--- src/rtl/nq_pkg.sv ---
// nq_pkg: NanoQuarter decode encodings, field positions, FSM states and source-use helpers.
package nq_pkg;
  typedef enum logic [1:0] {OP_R = 2'b00, OP_I = 2'b01, OP_J = 2'b10, OP_B = 2'b11} op_t;
  typedef enum logic [1:0] {RUN, LU_STALL, WB_STALL} state_t;
  localparam logic [2:0] F_LUI = 3'd0, F_LBI = 3'd1, F_SUI = 3'd2, F_SBI = 3'd3, F_LW = 3'd4, F_SW = 3'd5;
  localparam logic [2:0] F_JMP = 3'd0, F_JR = 3'd1, F_BNE = 3'd0, F_ADD = 3'd5;
  localparam int OP_HI = 15, OP_LO = 14, RD_HI = 13, RD_LO = 11, RS_HI = 10, RS_LO = 8;
  localparam int RT_HI = 7, RT_LO = 5, IMM_HI = 10, IMM_LO = 3, SH_HI = 4, SH_LO = 3;
  function automatic logic [2:0] src1(logic [15:0] i);
    return i[OP_HI:OP_LO] == OP_R ? i[RS_HI:RS_LO] : i[RD_HI:RD_LO];
  endfunction
  function automatic logic [2:0] src2(logic [15:0] i);
    return i[OP_HI:OP_LO] == OP_B ? i[RS_HI:RS_LO] : i[RT_HI:RT_LO];
  endfunction
  // Only sources an instruction really consumes can create a hazard
  function automatic logic reads(logic [15:0] i, logic [2:0] r);
    logic u1, u2;
    u1 = i[OP_HI:OP_LO] == OP_R || (i[OP_HI:OP_LO] == OP_I && i[2:0] == F_SW) ||
         (i[OP_HI:OP_LO] == OP_J && i[2:0] == F_JR) || (i[OP_HI:OP_LO] == OP_B && i[2:0] == F_BNE);
    u2 = i[OP_HI:OP_LO] == OP_R || (i[OP_HI:OP_LO] == OP_B && i[2:0] == F_BNE);
    return (u1 && src1(i) == r) || (u2 && src2(i) == r);
  endfunction
endpackage

--- src/rtl/nq_decode_stage_if.sv ---
// nq_decode_stage_if: decode-to-execute pipeline register bundle.
interface nq_decode_stage_if #(parameter int PCW = 32);
  logic valid_out;
  logic [1:0] op_out;
  logic [2:0] funct_out;
  logic [1:0] shamt_out;
  logic [15:0] reg1data_out, reg2data_out;
  logic [7:0] idata_out, jtarget_out;
  logic [5:0] memaddr_out;
  logic [4:0] boffset_out;
  logic [2:0] dest_out;
  logic bne_out, jmp_out, jr_out, memread_out, memwrite_out, regwrite_out;
  logic [PCW-1:0] PC_out;
  modport master(output valid_out, op_out, funct_out, shamt_out, reg1data_out, reg2data_out, idata_out,
                 jtarget_out, memaddr_out, boffset_out, dest_out, bne_out, jmp_out, jr_out, memread_out,
                 memwrite_out, regwrite_out, PC_out);
  modport slave(input valid_out, op_out, funct_out, shamt_out, reg1data_out, reg2data_out, idata_out,
                jtarget_out, memaddr_out, boffset_out, dest_out, bne_out, jmp_out, jr_out, memread_out,
                memwrite_out, regwrite_out, PC_out);
endinterface

--- src/rtl/nq_regfile.sv ---
// nq_regfile: 8x16 register file, one write and two combinational read ports; write-first under NQ_WB_BYPASS_EN.
module nq_regfile #(parameter int NREGS = 8) (
  input  logic        clk,
  input  logic        rst,
  input  logic        we,
  input  logic [2:0]  wa,
  input  logic [15:0] wd,
  input  logic [2:0]  ra1,
  input  logic [2:0]  ra2,
  output logic [15:0] rd1,
  output logic [15:0] rd2
);
  logic [15:0] regs [NREGS];
  always_ff @(posedge clk or posedge rst)
    if (rst) for (int k = 0; k < NREGS; k++) regs[k] <= '0;
    else if (we) regs[wa] <= wd;
`ifdef NQ_WB_BYPASS_EN
  assign rd1 = we && wa == ra1 ? wd : regs[ra1];
  assign rd2 = we && wa == ra2 ? wd : regs[ra2];
`else
  assign rd1 = regs[ra1];
  assign rd2 = regs[ra2];
`endif
endmodule

--- src/rtl/nq_decode_stage.sv ---
// nq_decode_stage: NanoQuarter decode/issue with load-use stall and flush.
// NQ_WB_BYPASS_EN: write-first register reads; otherwise same-cycle writeback conflicts take a WB_STALL.
module nq_decode_stage import nq_pkg::*; #(
  parameter int NREGS = 8,
  parameter int PCW = 32
) (
  input  logic           clk,
  input  logic           rst,
  input  logic [15:0]    instr_in,
  input  logic           instr_valid,
  output logic           instr_ready,
  input  logic [PCW-1:0] pc_in,
  input  logic           flush,
  input  logic           wb_regwrite,
  input  logic [2:0]     wb_dest,
  input  logic [15:0]    wb_data,
  nq_decode_stage_if.master ex
);
  state_t state, state_n;
  logic [15:0] rdata1, rdata2;
  logic [1:0] op;
  logic [2:0] fn;
  logic [5:0] flags;
  logic lu_haz, wb_haz, acc;
  nq_regfile #(.NREGS(NREGS)) u_rf (
    .clk(clk), .rst(rst), .we(wb_regwrite), .wa(wb_dest), .wd(wb_data),
    .ra1(src1(instr_in)), .ra2(src2(instr_in)), .rd1(rdata1), .rd2(rdata2)
  );
  assign op = instr_in[OP_HI:OP_LO];
  assign fn = instr_in[2:0];
  assign flags = {op == OP_B && fn == F_BNE, op == OP_J && (fn == F_JMP || fn == F_JR), op == OP_J && fn == F_JR,
                  op == OP_I && fn == F_LW, op == OP_I && fn == F_SW,
                  op == OP_R || (op == OP_I && (fn == F_LUI || fn == F_LBI || fn == F_LW))};
  assign lu_haz = instr_valid && ex.valid_out && ex.memread_out && reads(instr_in, ex.dest_out);
`ifdef NQ_WB_BYPASS_EN
  assign wb_haz = 1'b0;
`else
  assign wb_haz = instr_valid && wb_regwrite && reads(instr_in, wb_dest);
`endif
  // The stall state only blocks re-detection, so a hazard costs exactly one not-ready cycle
  always_comb begin
    instr_ready = !rst && !(state == RUN && (lu_haz || wb_haz));
    state_n = flush || state != RUN ? RUN : lu_haz ? LU_STALL : wb_haz ? WB_STALL : RUN;
  end
  assign acc = instr_valid && instr_ready && !flush;
  always_ff @(posedge clk or posedge rst)
    if (rst) begin
      state <= RUN;
      ex.valid_out <= 1'b0;
      {ex.bne_out, ex.jmp_out, ex.jr_out, ex.memread_out, ex.memwrite_out, ex.regwrite_out} <= '0;
      {ex.op_out, ex.funct_out, ex.shamt_out, ex.idata_out, ex.jtarget_out} <= '0;
      {ex.memaddr_out, ex.boffset_out, ex.dest_out} <= '0;
      {ex.reg1data_out, ex.reg2data_out} <= '0;
      ex.PC_out <= '0;
    end else begin
      state <= state_n;
      ex.valid_out <= acc;
      {ex.bne_out, ex.jmp_out, ex.jr_out, ex.memread_out, ex.memwrite_out, ex.regwrite_out} <= acc ? flags : 6'b0;
      if (acc) begin
        ex.op_out <= op;
        ex.funct_out <= fn;
        ex.shamt_out <= instr_in[SH_HI:SH_LO];
        ex.idata_out <= instr_in[IMM_HI:IMM_LO];
        ex.jtarget_out <= instr_in[IMM_HI:IMM_LO];
        ex.memaddr_out <= instr_in[8:3];
        ex.boffset_out <= instr_in[7:3];
        ex.dest_out <= instr_in[RD_HI:RD_LO];
        ex.reg1data_out <= rdata1;
        ex.reg2data_out <= rdata2;
        ex.PC_out <= pc_in;
      end
    end
endmodule

--- src/flat_wrapper.sv ---
// flat-port wrapper written by rule: the top's interface ports become plain ports
module nq_decode_stage_flat import nq_pkg::*;
#(
  parameter int NREGS = 8,
  parameter int PCW = 32
)
  (clk, rst, instr_in, instr_valid, instr_ready, pc_in, flush, wb_regwrite, wb_dest, wb_data, ex_valid_out, ex_op_out, ex_funct_out, ex_shamt_out, ex_reg1data_out, ex_reg2data_out, ex_idata_out, ex_jtarget_out, ex_memaddr_out, ex_boffset_out, ex_dest_out, ex_bne_out, ex_jmp_out, ex_jr_out, ex_memread_out, ex_memwrite_out, ex_regwrite_out, ex_PC_out);
  nq_decode_stage_if #(.PCW(PCW)) ex_i ();
  input  logic clk;
  input  logic rst;
  input  logic [15:0] instr_in;
  input  logic instr_valid;
  output logic instr_ready;
  input  logic [PCW-1:0] pc_in;
  input  logic flush;
  input  logic wb_regwrite;
  input  logic [2:0] wb_dest;
  input  logic [15:0] wb_data;
  output wire logic [$bits(ex_i.valid_out)-1:0] ex_valid_out;
  output wire logic [$bits(ex_i.op_out)-1:0] ex_op_out;
  output wire logic [$bits(ex_i.funct_out)-1:0] ex_funct_out;
  output wire logic [$bits(ex_i.shamt_out)-1:0] ex_shamt_out;
  output wire logic [$bits(ex_i.reg1data_out)-1:0] ex_reg1data_out;
  output wire logic [$bits(ex_i.reg2data_out)-1:0] ex_reg2data_out;
  output wire logic [$bits(ex_i.idata_out)-1:0] ex_idata_out;
  output wire logic [$bits(ex_i.jtarget_out)-1:0] ex_jtarget_out;
  output wire logic [$bits(ex_i.memaddr_out)-1:0] ex_memaddr_out;
  output wire logic [$bits(ex_i.boffset_out)-1:0] ex_boffset_out;
  output wire logic [$bits(ex_i.dest_out)-1:0] ex_dest_out;
  output wire logic [$bits(ex_i.bne_out)-1:0] ex_bne_out;
  output wire logic [$bits(ex_i.jmp_out)-1:0] ex_jmp_out;
  output wire logic [$bits(ex_i.jr_out)-1:0] ex_jr_out;
  output wire logic [$bits(ex_i.memread_out)-1:0] ex_memread_out;
  output wire logic [$bits(ex_i.memwrite_out)-1:0] ex_memwrite_out;
  output wire logic [$bits(ex_i.regwrite_out)-1:0] ex_regwrite_out;
  output wire logic [$bits(ex_i.PC_out)-1:0] ex_PC_out;
  assign ex_valid_out = ex_i.valid_out;
  assign ex_op_out = ex_i.op_out;
  assign ex_funct_out = ex_i.funct_out;
  assign ex_shamt_out = ex_i.shamt_out;
  assign ex_reg1data_out = ex_i.reg1data_out;
  assign ex_reg2data_out = ex_i.reg2data_out;
  assign ex_idata_out = ex_i.idata_out;
  assign ex_jtarget_out = ex_i.jtarget_out;
  assign ex_memaddr_out = ex_i.memaddr_out;
  assign ex_boffset_out = ex_i.boffset_out;
  assign ex_dest_out = ex_i.dest_out;
  assign ex_bne_out = ex_i.bne_out;
  assign ex_jmp_out = ex_i.jmp_out;
  assign ex_jr_out = ex_i.jr_out;
  assign ex_memread_out = ex_i.memread_out;
  assign ex_memwrite_out = ex_i.memwrite_out;
  assign ex_regwrite_out = ex_i.regwrite_out;
  assign ex_PC_out = ex_i.PC_out;
  nq_decode_stage #(.NREGS(NREGS), .PCW(PCW)) u_core (.clk(clk), .rst(rst), .instr_in(instr_in), .instr_valid(instr_valid), .instr_ready(instr_ready), .pc_in(pc_in), .flush(flush), .wb_regwrite(wb_regwrite), .wb_dest(wb_dest), .wb_data(wb_data), .ex(ex_i));
endmodule
--- config.mk ---
export PLATFORM = asap7
export DESIGN_NAME = nq_decode_stage_flat
export DESIGN_NICKNAME = d
export VERILOG_FILES = /design/src/rtl/nq_pkg.sv /design/src/rtl/nq_decode_stage_if.sv /design/src/rtl/nq_regfile.sv /design/src/rtl/nq_decode_stage.sv /design/src/flat_wrapper.sv
export SDC_FILE = /design/constraint.sdc
export NUM_CORES = 1
export LEC_CHECK = 0
export ABC_AREA = 1
export BUFFER_PORTS_ARGS = -buffer_cell BUFx2_ASAP7_75t_R
export CORE_ASPECT_RATIO = 0.9
export CORE_MARGIN = 1.2
export CORE_UTILIZATION = 50
export CORNER = TC
export CTS_BUF_LIST = BUFx4_ASAP7_75t_R BUFx8_ASAP7_75t_R
export CTS_CLUSTER_DIAMETER = 50
export DETAILED_ROUTE_END_ITERATION = 8
export PLACE_DENSITY = 0.74
export SYNTH_ARGS = -nofsm -noshare
export SYNTH_HDL_FRONTEND = slang
export SYNTH_HIERARCHICAL = 1
export SYNTH_MINIMUM_KEEP_SIZE = 0
export SYNTH_SLANG_ARGS = --single-unit
--- constraint.sdc ---
# times in ps, capacitances in fF
create_clock -name clk -period 420 [get_ports clk]
set_clock_uncertainty 20 [all_clocks]
set_input_delay 84 -clock clk [delete_from_list [all_inputs] [get_ports clk]]
set_output_delay 84 -clock clk [all_outputs]
set_load 2 [all_outputs]
==> results of run 1 <==
report_power, final:
group | leakage, nW | internal (W) | switching [W]
registers | 36.7 | 0.000647 | 0.0000448
logic | 134 | 0.000323 | 0.000493
clock network | 9.96 | 0.000326 | 0.000228
final timing paths:
kind,cells after the start,start,endpoint
setup / recovery,12,instr_in[15],instr_ready
hold / removal,3,pc_in[21],u_core/ex.PC_out[21]
setup reg to reg,11,u_core/ex.dest_out[2],u_core/ex.PC_out[1]
hold reg to reg,3,u_core/ex.reg2data_out[15],u_core/ex.reg2data_out[15]
max in group asynchronous,3,rst,u_core/u_rf/regs[36]
min in group asynchronous,2,rst,u_core/u_rf/regs[13]
sequential cells by signal, indices dropped and copies added, names as in the netlist, 2 cells and up:
signal and count:
u_core/u_rf/regs 128, u_core/ex.PC_out 32, u_core/ex.reg1data_out 16, u_core/ex.reg2data_out 16, u_core/ex.jtarget_out 7, u_core/ex.dest_out 3
u_core/ex.funct_out 3, u_core/ex.op_out 2, u_core/state 2
area by class of cell:
cell class,count,share of cell area [%]
Clock buffer,44,2.69
Tap cell,148,1.63
Multi-Input combinational cell,1123,45.6
Tie cell,217,3.59
Inverter,234,4.08
Sequential cell,217,31.1
Timing Repair Buffer,320,11.1
Clock inverter,7,0.166
Yosys cell counts, types with 6 or more instances:
library cell               n  share of area, %
NAND2x1_ASAP7_75t_R      232               8.9
OAI21x1_ASAP7_75t_R      232                12
DFFASRHQNx1_ASAP7_75t_R  217                36
INVx1_ASAP7_75t_R        208               4.0
NOR2x1_ASAP7_75t_R       190               7.3
NAND3x1_ASAP7_75t_R       83               5.8
AOI21x1_ASAP7_75t_R       82               4.2
NAND2x2_ASAP7_75t_R       75               4.8
AND2x2_ASAP7_75t_R        71               2.7
AO21x1_ASAP7_75t_R        50               1.9
AO21x2_ASAP7_75t_R        46               2.1
BUFx2_ASAP7_75t_R         42               1.3
BUFx6f_ASAP7_75t_R        40               2.6
OA21x2_ASAP7_75t_R        33               1.5
BUFx3_ASAP7_75t_R         26               1.0
INVx2_ASAP7_75t_R         22              0.56
NOR2x2_ASAP7_75t_R        10              0.64
BUFx4f_ASAP7_75t_R         7              0.36
BUFx12f_ASAP7_75t_R        6              0.69
per-stage QoR:
step	util, %	setup slack [ps]	cells
after floorplan	-	2.56	1921
after global placement	56.9	-17.0	2242
after detailed placement	56.9	-24.0	2242
after CTS	58.8	0.557	2308
after global routing	58.9	-11.0	2310
final	58.9	-0.722	2310
routing by layer:
metal  vias to the layer above  track usage [%]  share of wire [%]
M1                        5965                -                  -
M4                         129             3.00                 11
M3                         965             20.3                 46
M7                           -                0                  0
M2                        8794             26.4                 40
M5                           0             1.93                2.8
M6                           0                0                  0
timing repair:
item,in CTS,in global routing
pin swaps,6,1
hold endpoints to repair,6,2
resized for setup,5,0
hold buffers,6,2
endpoints found under the setup margin,1,1
setup buffers,9,0
critical path, delay by kind of cell:
kind / cells / cell delay, ps
simple gates: 6 / 111
buf+inv: 3 / 71
compound gates: 3 / 46
logic make-up (layout without fill, tap and decap cells):
| logic type | Yosys count | after routing | share of synthesized area (%) |
|---|---|---|---|
| simple gates | 676 | 676 | 31.0 |
| compound gates | 444 | 444 | 21.6 |
| buf+inv | 364 | 605 | 11.1 |
| flops | 217 | 217 | 36.1 |
| xor+xnor | 3 | 3 | 0.211 |
| other cells | 2 | 217 | 0.0384 |
==> flow_summary_export.csv, run 1 <==
group,metric,value,unit
sta,worst_case_setup_margin_in_the_final_layout,-0.722,ps
floorplanning,fp.dieW,24.9,µm
place,dpl-instance-area,255,µm²
clock_tree,cts_num_sinks,217,
clock_tree,cts_tree,"built",
grt,grt_first_pass_wirelength,7710,µm
critical_path,path_cells,"BUFx3 > NAND2x2 > NOR2x1 > BUFx3 > OAI21x1 > NAND2x1 > NAND2x1 > NOR2x1 > OAI21x1 > NAND2x1 > AOI21x1 > BUFx3",
hold_path,hp-class,"primary input to flop",
clock_tree,cts_inserted_buffers,28,
layout,finish.instance_area,264,µm²
grt,groute.usage.overall,10.5,%
place,numPortBuffers,180,
detailed_routing,first_iter_violations,274,
critical_path,worstSetupEndpointType,"output pin",
place,finalWeightedCongestion,0.572,
detailed_routing,wl_per_cell,2.12,µm
yosys,synth_area,228,µm²
critical_path,critical_path_required,316,ps
grt,grt_pass1_vias,14300,
critical_path,critPathKind,"primary input to output pin",
detailed_routing,avg_vias_per_cell,6.86,
floorplanning,core,449,µm²
yosys,synth.ff_latch_count,217,
pwr,design_power_total,0.00206,W
layout,antenna_fix_cells,0,
critical_path,cp.arrival,317,ps
yosys,post_synth_top_flop,"DFFASRHQNx1_ASAP7_75t_R",
clock_tree,clk_latency,86,ps
critical_path,cp_slowest_stage_delay,33,ps
detailed_routing,drc_errors,0,
detailed_routing,m3RoutedLength,2270,µm
clock_tree,clock_tree.root_cell,"BUFx8_ASAP7_75t_R",
yosys,cell_count_after_synthesis,1706,
sta,grt_setup_unrepaired,"true",
critical_path,ff2ff_setup_slack,59,ps
floorplanning,rows,74,
layout,area_of_combinational_cells_with_multiple_inputs,121,µm²
yosys,synth-seq-area-share,36.1,%
detailed_routing,antenna_violating_nets_post_route,0,
sta,finalMaxSlewViolations,0,
layout,syn2layout_area_growth,15.9,%
layout,fillCellCount,2284,
floorplanning,die_h,22.7,µm
place,detailed_place_hpwl,3610,µm
floorplanning,io-pin-count,181,
sta,finalCritPeriodShare,100,%
sta,worst_slew_margin_rel,32.7,%
clock_tree,worst_setup_hold_path_clk_slew,16,ps
detailed_routing,overall_via_count_from_detail_route,15900,
sta,report.final.setup_viol,1,
outcome,outcome,"finished, violations left",
floorplanning,initial_utilization,50.8,%
sta,max_clock_freq,2380,MHz
job,cap_violations,0,
detailed_routing,totalWireLength,4910,µm
sta,timing.final.hold_violations,0,
layout,seq_area,82.3,µm²
detailed_routing,routedLengthm2,1940,µm
critical_path,crit_start_category,"primary input",
critical_path,timing.critical_path.fanout_max,6,
sta,fin_worst_hold_slack,3.86,ps
sta,worst_slew_pin_slew,215,ps
layout,final_cell_mix,"232 x NAND2x1_ASAP7_75t_R, 232 x OAI21x1_ASAP7_75t_R, 217 x DFFASRHQNx1_ASAP7_75t_R, 217 x TIEHIx1_ASAP7_75t_R, 205 x INVx1_ASAP7_75t_R",
clock_tree,cts_htree_levels,1,
floorplanning,fp.dieArea,564,µm²
sta,layout_min_cycle_time,421,ps
pwr,power_density,7800,mW/mm²
yosys,synth.avg_cell_area,0.134,µm²
yosys,synth_warnings,34,
grt,grt_start_max_net_pins,90,
yosys,ys_async_sr_fraction,100,%
sta,timing.setup.tns,-0.722,ps
outcome,failed_checks,"negative setup slack",
grt,grt_overflow_total,0,
layout,final_net_count,2213,
yosys,ys_types,31,
pwr,cellLeakagePower,181,nW
layout,share_of_final_layout_standard_cells_stronger_than_drive_strength_1,29.8,%
detailed_routing,wl_m4,555,µm
detailed_routing,drt_first_pass_iters,4,
critical_path,cp_slowest_cell,"NAND2x2_ASAP7_75t_R",
clock_tree,clk_path_buf_depth,3,
pwr,ir_worst_vdd,2.32,mV
Power figures use the tool's default switching activity.
==> run 2: changes to the inputs <==
--- a/config.mk
+++ b/config.mk
@@ -15,6 +15,7 @@
 export CTS_CLUSTER_DIAMETER = 50
 export DETAILED_ROUTE_END_ITERATION = 8
 export PLACE_DENSITY = 0.74
+export RECOVER_POWER = 25
 export SYNTH_ARGS = -nofsm -noshare
 export SYNTH_HDL_FRONTEND = slang
 export SYNTH_HIERARCHICAL = 1
==> run 2 against run 1 <==
  * The run ends with max-slew violations, negative setup slack unresolved
  * Worst setup slack unchanged
  * Via count about the same
  * Utilization about the same
  * First-iteration DRC count decreased by 0.36%
  * Cell count unchanged
  * Final area about the same
  * Clock-buffer cell count unchanged
  * Register-to-register slack about the same
  * Wire length unchanged
  * Critical path type unchanged
  * Largest cell class unchanged
==> flow_summary_export.csv, run 2 (synthesis gave the netlist of run 1 again) <==
group,metric,value,unit
outcome,outcome,"finished, violations left",
outcome,failed_checks,"max-slew violations, negative setup slack",
grt,grt_pass1_vias,14300,
clock_tree,cts_tree,"built",
sta,worst_case_setup_margin_in_the_final_layout,-0.722,ps
clock_tree,cts_num_sinks,217,
layout,finalCoreUtilization,58.8,%
detailed_routing,totalWireLength,4910,µm
layout,share_of_final_layout_standard_cells_stronger_than_drive_strength_1,29.8,%
critical_path,timing.critical_path.fanout_max,6,
pwr,clkPwrFrac,26.9,%
grt,grt_first_pass_wirelength,7710,µm
floorplanning,rows,74,
pwr,power.combinational.fraction,39.6,%
detailed_routing,avg_vias_per_cell,6.86,
floorplanning,initial_utilization,50.8,%
clock_tree,worst_setup_hold_path_clk_slew,16,ps
floorplanning,fp.dieArea,564,µm²
place,place_inst,2242,
floorplanning,fp.dieW,24.9,µm
layout,fin_cells,2310,
pwr,design_power_total,0.00206,W
critical_path,crit_start_category,"primary input",
grt,grt_start_max_net_pins,90,
sta,worst_slew_pin_slew,397,ps
layout,antenna_fix_cells,0,
sta,worst_slew_margin_rel,-24.2,%
detailed_routing,wl_per_cell,2.12,µm
layout,syn2layout_area_growth,15.8,%
layout,reg.largest.list,"u_core/u_rf/regs x128, u_core/ex.PC_out x32",
layout,top_register,"u_core/u_rf/regs",
sta,timing.final.hold_violations,0,
pwr,net-switching-power,0.000766,W
detailed_routing,drc_errors,0,
critical_path,cp_slowest_stage_delay,33,ps
layout,final_net_count,2213,
place,numPortBuffers,180,
grt,groute.usage.overall,10.5,%
hold_path,whs_endpoint,"u_core/ex.PC_out[21]",
critical_path,worstSetupEndpointType,"output pin",
detailed_routing,drt_first_pass_iters,4,
layout,final_cell_mix,"232 x NAND2x1_ASAP7_75t_R, 232 x OAI21x1_ASAP7_75t_R, 217 x DFFASRHQNx1_ASAP7_75t_R, 217 x TIEHIx1_ASAP7_75t_R, 205 x INVx1_ASAP7_75t_R",
hold_path,worstHoldPathCells,3,
floorplanning,io-pin-count,181,
critical_path,critical_path_buf_inv_count,3,
critical_path,ff2ff_setup_slack,59,ps
place,detailed_place_hpwl,3610,µm
critical_path,critPathKind,"primary input to output pin",
pwr,cellLeakagePower,181,nW
critical_path,r2r_cells,11,
pwr,proportion_of_total_power_due_to_net_switching,37.2,%
layout,largest_register_ffs,128,
job,cap_violations,0,
critical_path,path_cells,"BUFx3 > NAND2x2 > NOR2x1 > BUFx3 > OAI21x1 > NAND2x1 > NAND2x1 > NOR2x1 > OAI21x1 > NAND2x1 > AOI21x1 > BUFx3",
detailed_routing,antenna_violating_nets_post_route,0,
critical_path,cp.arrival,317,ps
critical_path,cp_slowest_cell,"NAND2x2_ASAP7_75t_R",
pwr,ir_worst_vdd,2.32,mV
sta,finalMaxSlewViolations,90,
grt,grt_overflow_total,0,
pwr,power_density,7810,mW/mm²
sta,finalCritPeriodShare,100,%
floorplanning,die_h,22.7,µm
pwr,sequential_group_share_of_total_power,33.6,%
clock_tree,clk_path_buf_depth,3,
sta,report.final.setup_viol,1,
critical_path,worst_r2r_startpoint,"u_core/ex.dest_out[2]",
sta,layout_min_cycle_time,421,ps
sta,max_clock_freq,2380,MHz
sta,timing.setup.tns,-0.722,ps
clock_tree,cts_inserted_buffers,28,
detailed_routing,overall_via_count_from_detail_route,15900,
place,finalWeightedCongestion,0.572,
hold_path,hold_start,"pc_in[21]",
clock_tree,cts_htree_levels,1,
pwr,internal_power,0.00130,W
hold_path,hp-class,"primary input to flop",
critical_path,crit-reg2reg-capture,"u_core/ex.PC_out[1]",
critical_path,critical_path_required,316,ps
clock_tree,clock_tree.root_cell,"BUFx8_ASAP7_75t_R",
critical_path,cpLargestDelayFamily,"simple AND/OR/NAND/NOR gates",
clock_tree,clk_latency,86,ps
floorplanning,core,449,µm²
sta,grt_setup_unrepaired,"true",
detailed_routing,first_iter_violations,273,
-- run 2: cell types whose count changed in the layout (fill, tap and decap cells not counted) --
cell                change
BUFx2_ASAP7_75t_R       +2
BUFx6f_ASAP7_75t_R      -2
-- run 2: metal layers --
metal | GRT usage (%) | vias to the layer above | wire (µm)
M4 | 3.00 | 129 | 555
M6 | 0 | 0 | 0
M7 | 0 | - | 0
M3 | 20.3 | 965 | 2270
M1 | - | 5965 | -
M2 | 26.4 | 8792 | 1940
M5 | 1.93 | 0 | 139
-- run 2: area by class of cell --
type	instances	area [µm²]
Clock buffer	44	7.12
Clock inverter	7	0.437
Fill cell	2285	185
Inverter	234	10.8
Multi-Input combinational cell	1123	121
Sequential cell	217	82.3
Tap cell	148	4.32
Tie cell	217	9.49
Timing Repair Buffer	320	29.1
-- run 2: worst max path at each step --
stage | startpoint | end | slack (ps) | cells after the start
3_3_place_gp | instr_in[14] | u_core/ex.PC_out[6] | -17 | 15
5_1_grt | u_core/ex.dest_out[2] | instr_ready | -11 | 9
3_5_place_dp | instr_in[14] | u_core/ex.PC_out[5] | -24 | 15
4_1_cts | u_core/ex.dest_out[2] | instr_ready | 0.6 | 9
2_1_floorplan | instr_in[14] | instr_ready | 3 | 12
6_report | instr_in[15] | instr_ready | -0.7 | 12
-- run 2: what timing repair did --
item,4_1_cts,5_1_grt
hold buffers,6,2
setup buffers,9,0
pin swaps,6,1
hold endpoints to repair,6,2
gates resized for setup,5,0
endpoints found under the setup margin,1,1
-- run 2: per-stage QoR --
step / worst slack [ps] / instance area, µm² / hold WS (ps)
2_1_floorplan: 2.56 / 238 / 51.5
3_3_place_gp: -17.0 / 255 / 46.2
3_5_place_dp: -24.0 / 255 / 47.0
4_1_cts: 0.557 / 264 / 0.120
5_1_grt: -11.0 / 264 / 0.0582
6_report: -0.722 / 264 / 3.87
-- run 2: tightest hold or removal path: stages --
cell and delay, ps:
BUFx2_ASAP7_75t_R 16, NAND3x1_ASAP7_75t_R 15, NAND2x2_ASAP7_75t_R 8
-- run 2: power by group through the flow --
stage / clock [W] / sequential [W] / combinational [W]
after floorplan: 0 / 0.000698 / 0.000658
after global placement: 0 / 0.000702 / 0.000800
after detailed placement: 0 / 0.000704 / 0.000808
after CTS: 0.000558 / 0.000692 / 0.000817
after global routing: 0.000580 / 0.000697 / 0.000856
final: 0.000554 / 0.000692 / 0.000816
==> run 3: changes to the inputs <==
--- a/config.mk
+++ b/config.mk
@@ -9,12 +9,12 @@
 export BUFFER_PORTS_ARGS = -buffer_cell BUFx2_ASAP7_75t_R
 export CORE_ASPECT_RATIO = 0.9
 export CORE_MARGIN = 1.2
-export CORE_UTILIZATION = 50
+export CORE_UTILIZATION = 56
 export CORNER = TC
 export CTS_BUF_LIST = BUFx4_ASAP7_75t_R BUFx8_ASAP7_75t_R
 export CTS_CLUSTER_DIAMETER = 50
 export DETAILED_ROUTE_END_ITERATION = 8
-export PLACE_DENSITY = 0.74
+export PLACE_DENSITY = 0.81
 export RECOVER_POWER = 25
 export SYNTH_ARGS = -nofsm -noshare
 export SYNTH_HDL_FRONTEND = slang
==> run 3 against run 2 <==
  * Via count grew 2.4%
  * Highest routed layer unchanged
  * Fmax shrank 3.2%
  * First-iteration DRC count grew 40%
  * Non-clock buffer count increased by 45
  * Global-route usage grew 1.0 points
  * The flow still finishes with violations (max-slew violations, negative setup slack)
  * Largest power group unchanged
==> flow_summary_export.csv, run 3 (synthesis gave the netlist of run 1 again) <==
group,metric,value,unit
sta,finalMaxSlewViolations,90,
pwr,ir_worst_vdd,3.75,mV
floorplanning,initial_utilization,56.8,%
clock_tree,cts_inserted_buffers,27,
layout,syn2layout_area_growth,16.2,%
grt,grt_start_max_net_pins,90,
clock_tree,clk_latency,104,ps
hold_path,whs_endpoint,"u_core/ex.PC_out[7]",
hold_path,hold_start,"pc_in[7]",
pwr,cellLeakagePower,180,nW
pwr,clkPwrFrac,25.3,%
floorplanning,fp.dieArea,510,µm²
outcome,outcome,"finished, violations left",
detailed_routing,m3RoutedLength,2370,µm
detailed_routing,drc_errors,0,
clock_tree,cts_num_sinks,217,
detailed_routing,totalWireLength,4950,µm
layout,reg.largest.list,"u_core/u_rf/regs x128, u_core/ex.PC_out x32",
place,place_inst,2201,
pwr,internal_power,0.00126,W
critical_path,crit-reg2reg-capture,"u_core/ex.reg2data_out[6]",
floorplanning,rows,70,
clock_tree,clock_tree.root_cell,"BUFx4_ASAP7_75t_R",
detailed_routing,first_iter_violations,382,
place,detailed_place_hpwl,3540,µm
floorplanning,io-pin-count,181,
floorplanning,die_h,21.5,µm
critical_path,crit_start_category,"flop",
sta,worst_case_setup_margin_in_the_final_layout,-14.5,ps
layout,finalCoreUtilization,66.1,%
outcome,failed_checks,"max-slew violations, negative setup slack",
clock_tree,clk_path_buf_depth,3,
detailed_routing,wl_per_cell,2.11,µm
sta,layout_min_cycle_time,434,ps
layout,share_of_final_layout_standard_cells_stronger_than_drive_strength_1,31.0,%
layout,seq_area,82.3,µm²
critical_path,critPathKind,"flop to output pin",
critical_path,critical_path_required,316,ps
detailed_routing,wl_m4,598,µm
critical_path,worst_r2r_startpoint,"u_core/ex.dest_out[2]",
layout,antenna_fix_cells,0,
floorplanning,core,401,µm²
critical_path,timing.critical_path.fanout_max,2,
sta,finalCritPeriodShare,103,%
place,finalWeightedCongestion,0.575,
sta,timing.final.hold_violations,0,
layout,top_register,"u_core/u_rf/regs",
layout,fillCellCount,1939,
clock_tree,worst_setup_hold_path_clk_slew,17,ps
pwr,sequential_group_share_of_total_power,34.3,%
grt,grt_first_pass_wirelength,7680,µm
hold_path,hp-class,"primary input to flop",
pwr,proportion_of_total_power_due_to_net_switching,37.9,%
detailed_routing,drt_first_pass_iters,4,
layout,final_cell_mix,"270 x BUFx2_ASAP7_75t_R, 232 x NAND2x1_ASAP7_75t_R, 232 x OAI21x1_ASAP7_75t_R",
clock_tree,cts_htree_levels,1,
detailed_routing,routedLengthm2,1840,µm
job,cap_violations,0,
sta,worst_slew_margin_rel,-22.7,%
detailed_routing,avg_vias_per_cell,6.93,
sta,max_clock_freq,2300,MHz
critical_path,ff2ff_setup_slack,52,ps
place,dpl-instance-area,251,µm²
layout,finish.instance_area,265,µm²
layout,final_net_count,2257,
hold_path,worstHoldPathCells,4,
floorplanning,fp.dieW,23.7,µm
critical_path,r2r_cells,13,
critical_path,worstSetupEndpointType,"output pin",
sta,worst_slew_pin_slew,393,ps
sta,grt_setup_unrepaired,"true",
layout,layout.cells.most_common,"BUFx2_ASAP7_75t_R",
detailed_routing,overall_via_count_from_detail_route,16200,
layout,largest_register_ffs,128,
grt,grt_pass1_vias,14500,
grt,groute.usage.overall,11.5,%
place,placement.setup.worst_slack,-29.2,ps
grt,grt_overflow_total,0,
layout,area_of_combinational_cells_with_multiple_inputs,121,µm²
pwr,net-switching-power,0.000765,W
place,numPortBuffers,180,
critical_path,cp.arrival,330,ps
detailed_routing,antenna_violating_nets_post_route,0,
pwr,power_density,7630,mW/mm²
sta,report.final.setup_viol,1,
layout,fin_cells,2341,
detailed_routing,uppermost_layer_routed,"M5",
clock_tree,cts_tree,"built",
pwr,power.combinational.fraction,40.4,%
-- run 3: cell count changes in the layout (fill, tap and decap cells not counted) --
cell                previous run  this run
BUFx24_ASAP7_75t_R             2         1
BUFx3_ASAP7_75t_R             79        48
INVx2_ASAP7_75t_R             27        23
BUFx6f_ASAP7_75t_R            50        44
BUFx8_ASAP7_75t_R             36        31
BUFx4_ASAP7_75t_R              8         9
INVx4_ASAP7_75t_R              2         1
BUFx2_ASAP7_75t_R            187       270
INVx3_ASAP7_75t_R              7        10
-- run 3: metrics by stage --
step / hold slack, ps / power [W] / TNS (ps)
5_1_grt: 0.0454 / 0.00209 / -31.3
6_report: 4.44 / 0.00202 / -14.5
3_5_place_dp: 46.7 / 0.00150 / -1621
3_3_place_gp: 46.3 / 0.00149 / -1053
2_1_floorplan: 51.5 / 0.00136 / 0
4_1_cts: 0.185 / 0.00202 / -15.8
-- run 3: layout make-up --
class / count / area share, %
multi-input cells: 1123 / 45.5
flip-flops and latches: 217 / 31.0
repair buffers: 365 / 11.8
inverters: 234 / 4.07
tie cells: 217 / 3.58
clock buffers: 40 / 2.39
well taps: 140 / 1.54
clock inverters: 5 / 0.127
-- run 3: critical path, stage by stage (launching register included) --
cell	delay (ps)
DFFASRHQNx1_ASAP7_75t_R	70
BUFx3_ASAP7_75t_R	29
AOI21x1_ASAP7_75t_R	14
NOR2x1_ASAP7_75t_R	16
NAND2x1_ASAP7_75t_R	15
NOR2x1_ASAP7_75t_R	14
OAI21x1_ASAP7_75t_R	17
NAND2x1_ASAP7_75t_R	13
AOI21x1_ASAP7_75t_R	15
BUFx3_ASAP7_75t_R	24
-- run 3: per-layer routing --
layer  vias up  track usage (%)
M1        6048                -
M2        8929             28.5
M3        1131             23.0
M4         126             2.79
M5           0             2.18
M6           0                0
M7           -                0
-- run 3: worst max path at each step --
stage               cells after the start  slack (ps)             startpoint                   endpoint
floorplan                              12           3           instr_in[14]                instr_ready
global placement                       15         -18           instr_in[14]  u_core/ex.reg2data_out[6]
detailed placement                     15         -29           instr_in[14]  u_core/ex.reg2data_out[7]
CTS                                     9         -16  u_core/ex.dest_out[2]                instr_ready
global route                            9         -31  u_core/ex.dest_out[2]                instr_ready
finish                                  9         -14  u_core/ex.dest_out[2]                instr_ready
-- run 3: repair_timing --
| action | 4_1_cts | 5_1_grt |
|---|---|---|
| hold endpoints to repair | 112 | 14 |
| setup endpoints to repair | 1 | 1 |
| resized for setup | 3 | 0 |
| hold buffers | 78 | 10 |
| pin swaps | 4 | 1 |
| setup buffers | 5 | 2 |
-- run 3: power by group through the flow --
| stage | Clock [W] | Sequential, W | Combinational, W |
|---|---|---|---|
| 2_1_floorplan | 0 | 0.000698 | 0.000658 |
| 3_3_place_gp | 0 | 0.000703 | 0.000785 |
| 3_5_place_dp | 0 | 0.000705 | 0.000796 |
| 4_1_cts | 0.000513 | 0.000693 | 0.000814 |
| 5_1_grt | 0.000533 | 0.000698 | 0.000856 |
| 6_report | 0.000511 | 0.000693 | 0.000818 |
